$ cat config.mk
export PLATFORM = asap7
export DESIGN_NAME = rd_fwft_ctrl
export DESIGN_NICKNAME = d
export VERILOG_FILES = /design/src/rtl/fifo_pkg.sv /design/src/rtl/sync_2ff.sv /design/src/rtl/rd_fwft_ctrl.sv
export SDC_FILE = /design/constraint.sdc
export NUM_CORES = 1
export LEC_CHECK = 0
export BUFFER_PORTS_ARGS = -buffer_cell BUFx2_ASAP7_75t_R
export CORE_AREA = 1 1 8.3 8.5
export CORNER = WC
export DETAILED_ROUTE_END_ITERATION = 7
export DIE_AREA = 0 0 9.3 9.5
export GPL_TIMING_DRIVEN = 0
export PLACE_DENSITY = 0.82
export SLEW_MARGIN = 5
export SYNTH_ARGS = -nofsm -noshare
export SYNTH_HDL_FRONTEND = slang
export SYNTH_HIERARCHICAL = 1
export SYNTH_MINIMUM_KEEP_SIZE = 0
export SYNTH_SLANG_ARGS = --single-unit
$ cat constraint.sdc
# times in ps, capacitances in fF
create_clock -name rdclk -period 700 [get_ports rdclk]
set_clock_uncertainty 10 [all_clocks]
set_input_delay 140 -clock rdclk [delete_from_list [all_inputs] [get_ports rdclk]]
set_output_delay 140 -clock rdclk [all_outputs]
set_load 2 [all_outputs]
$ cat src/rtl/fifo_pkg.sv
// Shared pointer helpers for both ends of the async FIFO: Gray/binary conversion at the FIFO pointer width.
package fifo_pkg;

    localparam int FIFO_PTR_WIDTH = 3;

    // Pointers carry one extra wrap bit above the address bits.
    typedef logic [FIFO_PTR_WIDTH:0] ptr_t;

    function automatic ptr_t bin2gray(input ptr_t b);
        return b ^ (b >> 1);
    endfunction

    function automatic ptr_t gray2bin(input ptr_t g);
        ptr_t b;
        b[FIFO_PTR_WIDTH] = g[FIFO_PTR_WIDTH];
        for (int i = FIFO_PTR_WIDTH - 1; i >= 0; i--) begin
            b[i] = b[i+1] ^ g[i];
        end
        return b;
    endfunction

endpackage

$ cat src/rtl/sync_2ff.sv
// Generic two-flop synchroniser; 2-cycle latency, no backpressure (free-running sampler).
module sync_2ff #(
    parameter int WIDTH = 1
) (
    input  logic             clk,
    input  logic             rst_n,
    input  logic [WIDTH-1:0] d,
    output logic [WIDTH-1:0] q
);

    logic [WIDTH-1:0] s1_q;
    logic [WIDTH-1:0] s2_q;

    always_ff @(posedge clk or negedge rst_n) begin
        if (!rst_n) begin
            s1_q <= '0;
            s2_q <= '0;
        end else begin
            s1_q <= d;
            s2_q <= s1_q;
        end
    end

    assign q = s2_q;

endmodule

$ cat src/rtl/rd_fwft_ctrl.sv
// Read side of the async FIFO: syncs the Gray write pointer, issues RAM reads, presents FWFT data.
// g_wptr change to dout_valid is 4 rdclk edges; dout holds while dout_ready is low, prefetch stops at 2 words.
module rd_fwft_ctrl
    import fifo_pkg::*;
#(
    // Gray conversions are sized by the package pointer width; keep these in step.
    parameter int PTR_WIDTH  = FIFO_PTR_WIDTH,
    parameter int DATA_WIDTH = 8,
    parameter int AE_THRESH  = 1
) (
    input  logic                  rdclk,
    input  logic                  rrst_n,
    input  logic [PTR_WIDTH:0]    g_wptr,
    output logic [PTR_WIDTH:0]    g_rptr,
    output logic [PTR_WIDTH-1:0]  rd_addr,
    output logic                  mem_rd_en,
    input  logic [DATA_WIDTH-1:0] rd_data,
    output logic [DATA_WIDTH-1:0] dout,
    output logic                  dout_valid,
    input  logic                  dout_ready,
    output logic                  fifo_empty,
    output logic                  almost_empty,
    output logic [PTR_WIDTH:0]    rd_level
);

    localparam int PW = PTR_WIDTH + 1;
    localparam logic [PW-1:0] AE_LVL = PW'(AE_THRESH);

    logic [PW-1:0]         g_wptr_sync;
    logic [PW-1:0]         b_wptr_sync;
    logic [PW-1:0]         b_rptr_q, b_rptr_d;
    logic [PW-1:0]         g_rptr_q, g_rptr_d;
    logic                  inflight_q, inflight_d;
    logic [1:0]            buf_cnt_q, buf_cnt_d;
    logic [DATA_WIDTH-1:0] buf0_q, buf0_d;
    logic [DATA_WIDTH-1:0] buf1_q, buf1_d;
    logic [PW-1:0]         rd_level_q, rd_level_d;
    logic                  almost_empty_q, almost_empty_d;

    logic                  ram_empty;
    logic                  pop;
    logic                  push;
    logic                  issue;
    logic [2:0]            commit_cnt;

    sync_2ff #(
        .WIDTH (PW)
    ) u_wptr_sync (
        .clk   (rdclk),
        .rst_n (rrst_n),
        .d     (g_wptr),
        .q     (g_wptr_sync)
    );

    always_comb begin
        b_wptr_sync = gray2bin(g_wptr_sync);
        ram_empty   = (g_rptr_q == g_wptr_sync);
        pop         = (buf_cnt_q != 2'd0) && dout_ready;
        push        = inflight_q;
        // Words already held or on their way, net of this cycle's pop, must leave room for one more.
        commit_cnt  = {1'b0, buf_cnt_q} + {2'b00, inflight_q} - {2'b00, pop};
        issue       = !ram_empty && (commit_cnt < 3'd2);

        b_rptr_d    = b_rptr_q + {{PTR_WIDTH{1'b0}}, issue};
        g_rptr_d    = bin2gray(b_rptr_d);
        inflight_d  = issue;

        rd_level_d     = b_wptr_sync - b_rptr_q;
        almost_empty_d = (rd_level_d <= AE_LVL);
    end

    always_comb begin
        buf0_d    = buf0_q;
        buf1_d    = buf1_q;
        buf_cnt_d = buf_cnt_q;
        if (push && !pop) begin
            if (buf_cnt_q == 2'd0) begin
                buf0_d = rd_data;
            end else begin
                buf1_d = rd_data;
            end
            buf_cnt_d = buf_cnt_q + 2'd1;
        end else if (!push && pop) begin
            buf0_d    = buf1_q;
            buf_cnt_d = buf_cnt_q - 2'd1;
        end else if (push && pop) begin
            // Head leaves and the new word lands behind whatever remains.
            if (buf_cnt_q == 2'd1) begin
                buf0_d = rd_data;
            end else begin
                buf0_d = buf1_q;
                buf1_d = rd_data;
            end
        end
    end

    always_ff @(posedge rdclk or negedge rrst_n) begin
        if (!rrst_n) begin
            b_rptr_q       <= '0;
            g_rptr_q       <= '0;
            inflight_q     <= 1'b0;
            buf_cnt_q      <= 2'd0;
            buf0_q         <= '0;
            buf1_q         <= '0;
            rd_level_q     <= '0;
            almost_empty_q <= 1'b1;
        end else begin
            b_rptr_q       <= b_rptr_d;
            g_rptr_q       <= g_rptr_d;
            inflight_q     <= inflight_d;
            buf_cnt_q      <= buf_cnt_d;
            buf0_q         <= buf0_d;
            buf1_q         <= buf1_d;
            rd_level_q     <= rd_level_d;
            almost_empty_q <= almost_empty_d;
        end
    end

    assign g_rptr       = g_rptr_q;
    assign rd_addr      = b_rptr_q[PTR_WIDTH-1:0];
    assign mem_rd_en    = issue;
    assign dout         = buf0_q;
    assign dout_valid   = (buf_cnt_q != 2'd0);
    assign fifo_empty   = (buf_cnt_q == 2'd0);
    assign almost_empty = almost_empty_q;
    assign rd_level     = rd_level_q;

endmodule

==> key figures, run 1 <==
Synth
  – Asr flop ratio synth: 1.000
  – Top post-synthesis cells by count: DFFASRHQNx1, INVx1, NAND2x1
  – Synthesized flop and latch total: 39
  – Seq/Total Area, Yosys: 0.5211
  – Synth Flop Type: DFFASRHQNx1
  – Synth top area cells: DFFASRHQNx1, XNOR2x2, AOI21x1, NAND2x1, INVx1
  – Netlist Area Pre-Place: between 20 and 30 µm²
  – Cell taking the most area after synthesis: DFFASRHQNx1
  – Netlist cell types: 32
  – Yosys warnings: 33
  – Syn Inst Count: approximately 180
  – Most frequent cell after synthesis: DFFASRHQNx1
  – Syn avg cell area: roughly 0.16 µm²
  – Post-synth top area share: 0.5211

Global route
  – First-pass GRT wire length: roughly 730 µm
  – Maximum number of pins on one net before global-route repair: 40
  – Aggregate global-route resource usage: 0.06346
  – Vias in the first global route: around 1700
  – Total gr overflow: 0

Cells and area
  – Register Area: approximately 15 µm²
  – Multi-input gate area: approximately 11 µm²
  – Inserted Diodes: 0
  – Layout fillers: 295
  – Final instance area: 34.93 µm²
  – Fin util: 0.6622
  – Final Non-Filler Cells: 313
  – Area growth syn-to-layout: 23.12%
  – Fin nets: 275
  – Share of cells above drive strength 1: 0.3900

Power
  – Sequential share of power: 0.343
  – Net switching power: ~110 µW
  – Power Total: about 280 µW
  – Clk pwr share: 0.104
  – Internal cell power: between 150 and 200 µW
  – Static leakage: ~0.28 µW
  – Switching part of the total: 0.3751
  – Comb pwr share: 0.552
  – Max VDD drop: about 0.0018 V
  – Cell Pwr Density: approximately 8100 nW/µm²

Detailed routing
  – Via count: around 1700
  – Routed Antenna Nets: 0
  – 1st-iter DRT viols: 65
  – DR WL/cell: 1.323 µm
  – 1st-pass router iterations: 4
  – DRC Markers: 0
  – Routed WL: 414 µm
  – Vias per cell: about 5.5

Timing
  – Final period utilization: 0.8176
  – Final setup fails: 0
  – Fin. max-slew vios: 0
  – Slew @ Worst Pin: between 200 and 300 ps
  – Fmax: roughly 1.7 GHz
  – Fin crit period: roughly 570 ps
  – Endpoints failing hold: 0
  – Final TNS setup: 0 ps
  – RSZ-0062 raised after global routing: no
  – Max-slew headroom: 0.1921

Die
  – Die Span Y: 9.500 µm
  – Die ar.: about 88 µm²
  – Die outline width: 9.300 µm
  – Row count: 27
  – Starting Density: 0.5379
  – Core area: 52.75 µm²
  – Num ports: 38

CTS
  – Cts bufs inserted: 5
  – Setup repair bufs after CTS: 0
  – Clk sinks: 39
  – PostCTS Resize Cnt: 0
  – Clock Latency Late Sink: about 78 ps
  – Worst-path clk slew: between 50 and 60 ps
  – H-tree depth: 2
  – Hold buffer count at CTS: 0
  – Clk buf depth: 2
  – CTS tree: done
  – Clk root buf: BUFx2

Worst setup path
  – Slowest-stage cell, CP: DFFASRHQNx1
  – Required @ worst endpoint: ~550 ps
  – Top delay family on crit path: flip-flops
  – CP max stage delay: 102 ps
  – Worst Path Arrival: roughly 420 ps
  – R2R Path End: almost_empty
  – Worst r2r src: u_wptr_sync/q[2]
  – Type of the worst setup path: flip-flop to output port
  – Worst Path Buf+Inv: 3
  – R2R Setup Slk: ~170 ps
  – Critical path endpoint: mem_rd_en
  – Critical Path Start: u_wptr_sync/q[0]
  – Register-to-Register Path Depth: 9
  – Critical path depth: 6
  – CP Launch Type: flip-flop
  – Crit-path cells: INVx3 > XOR2x2 > AND4x1 > AO21x2 > INVx1 > BUFx2
  – Largest fanout on the critical path: 7
  – Crit. End Element: output port

Placed design
  – Placement-stage cell area: approximately 34 µm²
  – PortBufs: 36
  – Gpl congestion: around 0.5
  – Post-DP HPWL: 320.5 µm
  – Placed cell count: between 300 and 400

Worst hold path
  – Hold Path Class: primary input to flip-flop

Job
  – MaxCap Viol Count: 0

Status
  – Status: finished, final reports clean
==> routing by layer <==
layer	GRT usage	routed length (µm)	up-vias
M5	0.02550	19	0
M6	0	0	0
M7	0	0	-
M3	0.1294	216	95
M2	0.1344	139	916
M1	-	-	676
M4	0.02113	38	28
==> kinds of logic after synthesis <==
logic type / synth area share
other: 0.003083
AOI/OAI and AO/OA: 0.1675
xor gates and xnor gates: 0.09044
DFF: 0.5211
and+or+nand+nor: 0.1187
buffers and inverters: 0.09198
adders and majority gates: 0.007194
==> layout make-up <==
cell class	instances	share of cell area
clock buffer	7	0.02129
sequential	39	0.4232
inverter	34	0.05008
tap	54	0.04508
tie	39	0.04883
multi-input combinational	96	0.3118
timing repair buffer	36	0.07513
buffer	8	0.02462
==> cell usage in the layout, fill, tap and decap left out, types with 2 or more instances in the layout <==
cell type / n
AND2x2: 3
AO21x1: 9
AO21x2: 2
AOI21x1: 11
BUFx2: 44
BUFx6f: 3
DFFASRHQNx1: 39
INVx1: 25
INVx3: 9
NAND2x1: 14
NOR2x1: 8
OA211x2: 9
OA21x2: 6
OAI21x1: 3
OR2x2: 2
OR3x1: 2
TIEHIx1: 39
XNOR2x2: 11
XOR2x2: 5
==> state kept, by name, indices dropped and copies added (netlist names) <==
name,flops
b_rptr_q,4
buf_cnt_q,2
buf1_q,8
rd_level,4
u_wptr_sync/s1_q,4
almost_empty,1
u_wptr_sync/q,4
dout,8
inflight_q,1
g_rptr,3
==> power groups by stage <==
stage / logic, µW / registers, µW / clock network, µW
CTS: 159 / 97.8 / 30.3
finish: 157 / 97.6 / 29.7
global route: 166 / 99.3 / 31.4
global placement: 156 / 98.9 / 0
detailed placement: 158 / 99.4 / 0
floorplan: 129 / 97.3 / 0
==> stage by stage <==
step,hold WS [ps],setup WS [ps]
2_1_floorplan,64.25,188.7
3_3_place_gp,64.34,181.1
3_5_place_dp,65.33,177.9
4_1_cts,40.54,124.3
5_1_grt,36.34,111.1
6_report,42.96,127.7
==> worst min-delay path by stage <==
stage | startpoint | to | cells after the start
after CTS | g_wptr[0] | u_wptr_sync/s1_q[0] | 1
after global routing | g_wptr[3] | u_wptr_sync/s1_q[3] | 1
after floorplan | u_wptr_sync/s1_q[0] | u_wptr_sync/q[0] | 1
final | g_wptr[3] | u_wptr_sync/s1_q[3] | 1
after detailed placement | u_wptr_sync/s1_q[3] | u_wptr_sync/q[3] | 1
after global placement | u_wptr_sync/s1_q[1] | u_wptr_sync/q[1] | 1
Note: power is estimated with default switching activity, not from simulation.
==> run 2: changes to the inputs <==
--- a/config.mk
+++ b/config.mk
@@ -6,12 +6,12 @@
 export NUM_CORES = 1
 export LEC_CHECK = 0
 export BUFFER_PORTS_ARGS = -buffer_cell BUFx2_ASAP7_75t_R
-export CORE_AREA = 1 1 8.3 8.5
+export CORE_AREA = 1 1 8.6 8.8
 export CORNER = WC
 export DETAILED_ROUTE_END_ITERATION = 7
-export DIE_AREA = 0 0 9.3 9.5
+export DIE_AREA = 0 0 9.6 9.8
 export GPL_TIMING_DRIVEN = 0
-export PLACE_DENSITY = 0.82
+export PLACE_DENSITY = 0.8
 export SLEW_MARGIN = 5
 export SYNTH_ARGS = -nofsm -noshare
 export SYNTH_HDL_FRONTEND = slang
==> constraint.sdc (replaced) <==
# times in ps, capacitances in fF
create_clock -name rdclk -period 520 [get_ports rdclk]
set_clock_uncertainty 10 [all_clocks]
set_input_delay 104 -clock rdclk [delete_from_list [all_inputs] [get_ports rdclk]]
set_output_delay 104 -clock rdclk [all_outputs]
set_load 2 [all_outputs]
==> run 2 against run 1 <==
Core utilization decreased by 3.8 points. Final area up 2.1%. Register-to-register slack got worse by 170 ps. Worst hold slack got worse by 13 ps. Sequential share of layout area shrank 0.87 points. Critical path type is now flip-flop to flip-flop. Largest cell class unchanged.
==> key figures, run 2 (synthesis results as in run 1) <==
Timing
  – Fmax: between 1.5 and 2 GHz
  – Final WS setup: 2.865 ps (was 127.7 ps)
  – Max-slew headroom: 0.2081 (was 0.1921)
  – Slew @ Worst Pin: 253.4 ps (was 258.5 ps)
  – Endpoints failing hold: 0 (unchanged)
  – Final setup fails: 0 (unchanged)
  – Hold_ws: 30.08 ps (was 42.96 ps)
  – Final TNS setup: 0 ps (unchanged)
  – Fin. max-slew vios: 0 (unchanged)
  – Fin crit period: 517.1 ps
  – RSZ-0062 raised after global routing: yes (was no)
  – Final period utilization: 0.9945

CTS
  – CTS tree: done (unchanged)
  – H-tree depth: 2 (unchanged)
  – Clk sinks: 39 (unchanged)
  – Clk root buf: BUFx2 (unchanged)
  – Worst-path clk slew: 56 ps (was 53 ps)
  – Clock Latency Late Sink: 80 ps (was 78 ps)
  – Clk buf depth: 2 (unchanged)
  – Cts bufs inserted: 5 (unchanged)

Cells and area
  – Share of cells above drive strength 1: 0.4142 (was 0.3900)
  – Inserted Diodes: 0 (unchanged)
  – Layout fillers: 316 (was 295)
  – Area growth syn-to-layout: 25.69% (was 23.12%)
  – Fin nets: 283 (was 275)
  – Fin util: 0.6240 (was 0.6622)
  – Most common cell after layout, fill and taps aside: BUFx2 (unchanged)
  – Final Non-Filler Cells: 324 (was 313)
  – Multi-input gate area: 10.89 µm² (unchanged)
  – Register Area: 14.78 µm² (unchanged)
  – Most frequent cells in the layout: BUFx2, DFFASRHQNx1, TIEHIx1 (unchanged)

Worst setup path
  – CP max stage delay: 109 ps (was 102 ps)
  – Required @ worst endpoint: 559 ps (was 550 ps)
  – Type of the worst setup path: flip-flop to flip-flop (was flip-flop to output port)
  – R2R Setup Slk: 3 ps (was 171 ps)
  – Slowest-stage cell, CP: DFFASRHQNx1 (unchanged)
  – Worst r2r src: u_wptr_sync/q[3] (was u_wptr_sync/q[2])
  – Worst Path Arrival: 557 ps (was 422 ps)
  – Register-to-Register Path Depth: 9 (unchanged)
  – CP Launch Type: flip-flop (unchanged)
  – Top delay family on crit path: XOR/XNOR gates (was flip-flops)
  – Crit path top cell by count: XNOR2x2
  – Crit. End Element: flip-flop (was output port)
  – Worst Path Buf+Inv: 1 (was 3)
  – R2R Path End: almost_empty (unchanged)
  – Largest fanout on the critical path: 2 (was 7)
  – Crit-path cells: INVx3 > XNOR2x2 > XNOR2x2 > XNOR2x2 > NAND2x1 > FAx1 > XNOR2x2 > XNOR2x2 > AOI211x1 (was INVx3 > XOR2x2 > AND4x1 > AO21x2 > INVx1 > BUFx2)

Detailed routing
  – 1st-iter DRT viols: 29 (was 65)
  – Routed Antenna Nets: 0 (unchanged)
  – DRC Markers: 0 (unchanged)
  – M2 wire length: 142 µm (was 139 µm)
  – Vias per cell: 5.457 (was 5.479)
  – Routed WL: 417 µm (was 414 µm)
  – DR WL/cell: 1.287 µm (was 1.323 µm)
  – DR WL M4: 44 µm (was 38 µm)
  – Via count: 1768 (was 1715)
  – 1st-pass router iterations: 2 (was 4)
  – M3 wire len: 202 µm (was 216 µm)

Global route
  – First-pass GRT wire length: 687 µm (was 725 µm)
  – Maximum number of pins on one net before global-route repair: 40 (unchanged)
  – Vias in the first global route: 1625 (was 1711)
  – Total gr overflow: 0 (unchanged)
  – Aggregate global-route resource usage: 0.05748 (was 0.06346)

Power
  – Max VDD drop: 0.002468 V (was 0.001812 V)
  – Cell Pwr Density: 10880 nW/µm² (was 8143 nW/µm²)
  – Static leakage: 0.2938 µW (was 0.2848 µW)

Placed design
  – Gpl congestion: 0.5174 (was 0.4877)
  – Post-DP HPWL: 304.1 µm (was 320.5 µm)
  – Placed cell count: 308 (was 306)
  – PortBufs: 36 (unchanged)
  – Worst slack, placed: -2.485 ps (was 177.9 ps)

Die
  – Die outline width: 9.600 µm (was 9.300 µm)
  – Die Span Y: 9.800 µm (was 9.500 µm)
  – Row count: 28 (was 27)
  – Core area: 57.15 µm² (was 52.75 µm²)
  – Die ar.: 94.08 µm² (was 88.35 µm²)
  – Num ports: 38 (unchanged)
  – Starting Density: 0.4964 (was 0.5379)

Worst hold path
  – WHS Endpoint: u_wptr_sync/s1_q[1] (was u_wptr_sync/s1_q[3])
  – Worst Hold Launch: g_wptr[1] (was g_wptr[3])
  – Hold depth: 2 (was 1)
  – Hold Path Class: primary input to flip-flop (unchanged)

Job
  – MaxCap Viol Count: 0 (unchanged)

Status
  – Status: finished, final reports clean (unchanged)
run 2: cell types whose count changed in the layout (fill, tap and decap cells not counted), sizes merged:
cell,before,now
BUF,51,59
INV,34,35
run 2: layout make-up:
type	instances	share of cell area
tie cells	39	0.04783
well taps	56	0.04579
clock buffers	7	0.02085
clock inverters	1	0.002044
flip-flops and latches	39	0.4146
repair buffers	44	0.08994
plain buffers	8	0.02412
multi-input cells	96	0.3054
inverters	34	0.04947
run 2: metrics by stage:
| step | instance area [µm²] | total power, µW |
|---|---|---|
| finish | 35.66 | 387.8 |
| floorplan | 29.99 | 304.0 |
| detailed placement | 34.25 | 345.4 |
| global route | 35.66 | 403.0 |
| global placement | 34.25 | 342.5 |
| CTS | 35.37 | 389.3 |
run 2: routing by layer:
metal | vias up | track usage
M2 | 938 | 0.1188
M5 | 2 | 0.02988
M7 | - | 0
M3 | 103 | 0.1108
M6 | 0 | 0
M1 | 693 | -
M4 | 32 | 0.02416
run 2: worst max-delay path by stage:
stage / from / to / slack [ps] / cells after the start
2_1_floorplan: u_wptr_sync/q[3] / almost_empty / 9 / 9
4_1_cts: u_wptr_sync/q[3] / almost_empty / -5 / 9
3_5_place_dp: u_wptr_sync/q[3] / almost_empty / -2 / 9
6_report: u_wptr_sync/q[3] / almost_empty / 3 / 9
3_3_place_gp: u_wptr_sync/q[3] / almost_empty / 0.9 / 9
5_1_grt: u_wptr_sync/q[3] / almost_empty / -12 / 9
run 2: report_power, final:
| part | switching [µW] | internal, µW | total (µW) |
|---|---|---|---|
| Combinational | 105 | 109 | 215 |
| Clock | 22.4 | 19.7 | 42.1 |
| Sequential | 18.4 | 113 | 131 |
run 2: timing repair:
item | in CTS | in global routing
endpoints found under the setup margin | 2 | 1
pin swaps | 5 | 1
gates resized for setup | 1 | 0
hold endpoints to repair | 0 | 4
setup buffers | 4 | 0
hold buffers | 0 | 4
==> run 3: changes to the inputs <==
--- a/config.mk
+++ b/config.mk
@@ -6,12 +6,12 @@
 export NUM_CORES = 1
 export LEC_CHECK = 0
 export BUFFER_PORTS_ARGS = -buffer_cell BUFx2_ASAP7_75t_R
-export CORE_AREA = 1 1 8.6 8.8
+export CORE_AREA = 2.5 2.5 9.8 10
 export CORNER = WC
 export DETAILED_ROUTE_END_ITERATION = 7
-export DIE_AREA = 0 0 9.6 9.8
+export DIE_AREA = 0 0 12.3 12.5
 export GPL_TIMING_DRIVEN = 0
-export PLACE_DENSITY = 0.8
+export PLACE_DENSITY = 0.82
 export SLEW_MARGIN = 5
 export SYNTH_ARGS = -nofsm -noshare
 export SYNTH_HDL_FRONTEND = slang
==> constraint.sdc (replaced) <==
# times in ps, capacitances in fF
create_clock -name rdclk -period 670 [get_ports rdclk]
set_clock_uncertainty 10 [all_clocks]
set_input_delay 134 -clock rdclk [delete_from_list [all_inputs] [get_ports rdclk]]
set_output_delay 134 -clock rdclk [all_outputs]
set_load 2 [all_outputs]
==> run 3 against run 2 <==
Sequential power fell by 22%. Global-route usage fell by 1.9 points. First-iteration DRC count fell by 34%. Final cell count fell by 3.1%. Worst hold slack improved by 4.6 ps. Die area rose by 63%. Core utilization rose by 3.8 points. Clock power fell by 31%. Non-clock buffer count fell by 8.
==> key figures, run 3 (synthesis results as in run 1) <==
Global route
  – Vias in the first global route: 1610 (was 1625)
  – Maximum number of pins on one net before global-route repair: 40 (unchanged)
  – Aggregate global-route resource usage: 0.03869 (was 0.05748)
  – Total gr overflow: 0 (unchanged)
  – First-pass GRT wire length: 755 µm (was 687 µm)

Timing
  – Final period utilization: 0.8487
  – Fin. max-slew vios: 0 (unchanged)
  – Fin crit period: around 570 ps
  – RSZ-0062 raised after global routing: no (was yes)
  – Endpoints failing hold: 0 (unchanged)
  – Final setup fails: 0 (unchanged)
  – Fmax: approximately 1.8 GHz
  – Slew @ Worst Pin: 250.3 ps (was 253.4 ps)
  – Final TNS setup: 0 ps (unchanged)
  – Hold_ws: 34.70 ps (was 30.08 ps)
  – Max-slew headroom: 0.2177 (was 0.2081)

CTS
  – H-tree depth: 2 (unchanged)
  – Clk sinks: 39 (unchanged)
  – Clk root buf: BUFx2 (unchanged)
  – Hold buffer count at CTS: 0 (unchanged)
  – Clk buf depth: 2 (unchanged)
  – Cts bufs inserted: 5 (unchanged)
  – PostCTS Resize Cnt: 0 (was 1)
  – Setup repair bufs after CTS: 0 (was 4)
  – Clock Latency Late Sink: 79 ps (was 80 ps)
  – CTS tree: done (unchanged)
  – Worst-path clk slew: 56 ps (about the same)

Detailed routing
  – DRC Markers: 0 (unchanged)
  – 1st-iter DRT viols: 19 (was 29)
  – Routed WL: 465 µm (was 417 µm)
  – Via count: 1678 (was 1768)
  – DR WL/cell: 1.481 µm (was 1.287 µm)
  – Routed Antenna Nets: 0 (unchanged)
  – Vias per cell: 5.344 (was 5.457)
  – 1st-pass router iterations: 2 (unchanged)

Worst setup path
  – Crit. End Element: output port (was flip-flop)
  – Worst Path Arrival: 425 ps (was 557 ps)
  – Required @ worst endpoint: 526 ps (was 559 ps)
  – Crit-path cells: INVx3 > XOR2x2 > AND4x1 > AO21x2 > INVx1 > BUFx2 (was INVx3 > XNOR2x2 > XNOR2x2 > XNOR2x2 > NAND2x1 > FAx1 > XNOR2x2 > XNOR2x2 > AOI211x1)
  – Largest fanout on the critical path: 7 (was 2)
  – CP Launch Type: flip-flop (unchanged)
  – CP max stage delay: 103 ps (was 109 ps)
  – Type of the worst setup path: flip-flop to output port (was flip-flop to flip-flop)
  – Slowest-stage cell, CP: DFFASRHQNx1 (unchanged)

Die
  – Starting Density: 0.5379 (was 0.4964)
  – Core area: 52.75 µm² (was 57.15 µm²)
  – Num ports: 38 (unchanged)
  – Row count: 27 (was 28)
  – Die ar.: 153.8 µm² (was 94.08 µm²)
  – Die outline width: 12.30 µm (was 9.600 µm)
  – Die Span Y: 12.50 µm (was 9.800 µm)

Cells and area
  – Area growth syn-to-layout: 23.02% (was 25.69%)
  – Fin util: 0.6617 (was 0.6240)
  – Fin nets: 275 (was 283)
  – Share of cells above drive strength 1: 0.3923 (was 0.4142)
  – Most frequent cells in the layout: BUFx2, DFFASRHQNx1, TIEHIx1 (unchanged)
  – Final Non-Filler Cells: 314 (was 324)
  – Most common cell after layout, fill and taps aside: BUFx2 (unchanged)
  – Inserted Diodes: 0 (unchanged)

Placed design
  – PortBufs: 36 (unchanged)
  – Post-DP HPWL: 368.3 µm (was 304.1 µm)
  – Placed cell count: 306 (was 308)
  – Gpl congestion: 0.4951 (was 0.5174)

Power
  – Cell Pwr Density: 8479 nW/µm² (was 10880 nW/µm²)
  – Power Total: 296.0 µW (was 387.8 µW)
  – Static leakage: 0.2833 µW (was 0.2938 µW)
  – Max VDD drop: 0.001976 V (was 0.002468 V)

Status
  – Status: finished, final reports clean (unchanged)

Job
  – MaxCap Viol Count: 0 (unchanged)

Worst hold path
  – Hold Path Class: primary input to flip-flop (unchanged)
==> run 3: cell count changes in the layout (fill, tap and decap cells not counted) <==
cell,before,now
BUFx2,52,45
INVx3,10,9
INVx2,1,0
INVx5,0,1
INVx1,24,25
BUFx10,1,0
==> run 3: worst max-delay path, delay by kind of cell (launching register included) <==
kind	cells	cell delay [ps]
AOI/OAI and AO/OA	1	44
xor gates and xnor gates	1	52
buffers and inverters	3	101
DFF	1	103
and+or+nand+nor	1	44
==> run 3: report_power, final <==
group          leakage (µW)  total (µW)  switching, µW  internal [µW]
clock                0.0107        29.2           17.3           11.8
sequential           0.0972         102           14.6           87.3
combinational         0.175         165           81.3           83.3
total                 0.283         296            113            182
==> run 3: layout make-up <==
| type | count | area (µm²) |
|---|---|---|
| well taps | 54 | 1.575 |
| multi-input cells | 96 | 10.89 |
| inverters | 34 | 1.750 |
| plain buffers | 8 | 0.8602 |
| tie cells | 39 | 1.706 |
| clock buffers | 7 | 0.6124 |
| repair buffers | 36 | 2.624 |
| fillers | 284 | 17.85 |
| clock inverters | 1 | 0.1021 |
| flip-flops and latches | 39 | 14.78 |
==> run 3: per-layer routing <==
layer | track usage | wire length (µm)
M7 | 0 | 0
M4 | 0.01798 | 43
M2 | 0.07243 | 160
M5 | 0.02299 | 40
M6 | 0 | 0
M3 | 0.07635 | 221
==> run 3: through the flow <==
step / worst slack (ps) / cell area [µm²]
after CTS: 95.88 / 34.90
after global routing: 84.08 / 34.90
after floorplan: 158.7 / 29.99
after detailed placement: 148.8 / 34.19
final: 101.4 / 34.90
after global placement: 151.4 / 34.19
==> run 3: worst paths after layout <==
path	start	endpoint	slack (ps)	depth (start not counted)
setup reg to reg	u_wptr_sync/q[2]	almost_empty	142	9
hold reg to reg	u_wptr_sync/s1_q[1]	u_wptr_sync/q[1]	63	1
setup / recovery	u_wptr_sync/q[0]	mem_rd_en	101	6
min in group asynchronous	rrst_n	dout[4]	88	1
max in group asynchronous	rrst_n	almost_empty	453	1
hold / removal	g_wptr[2]	u_wptr_sync/s1_q[2]	35	1
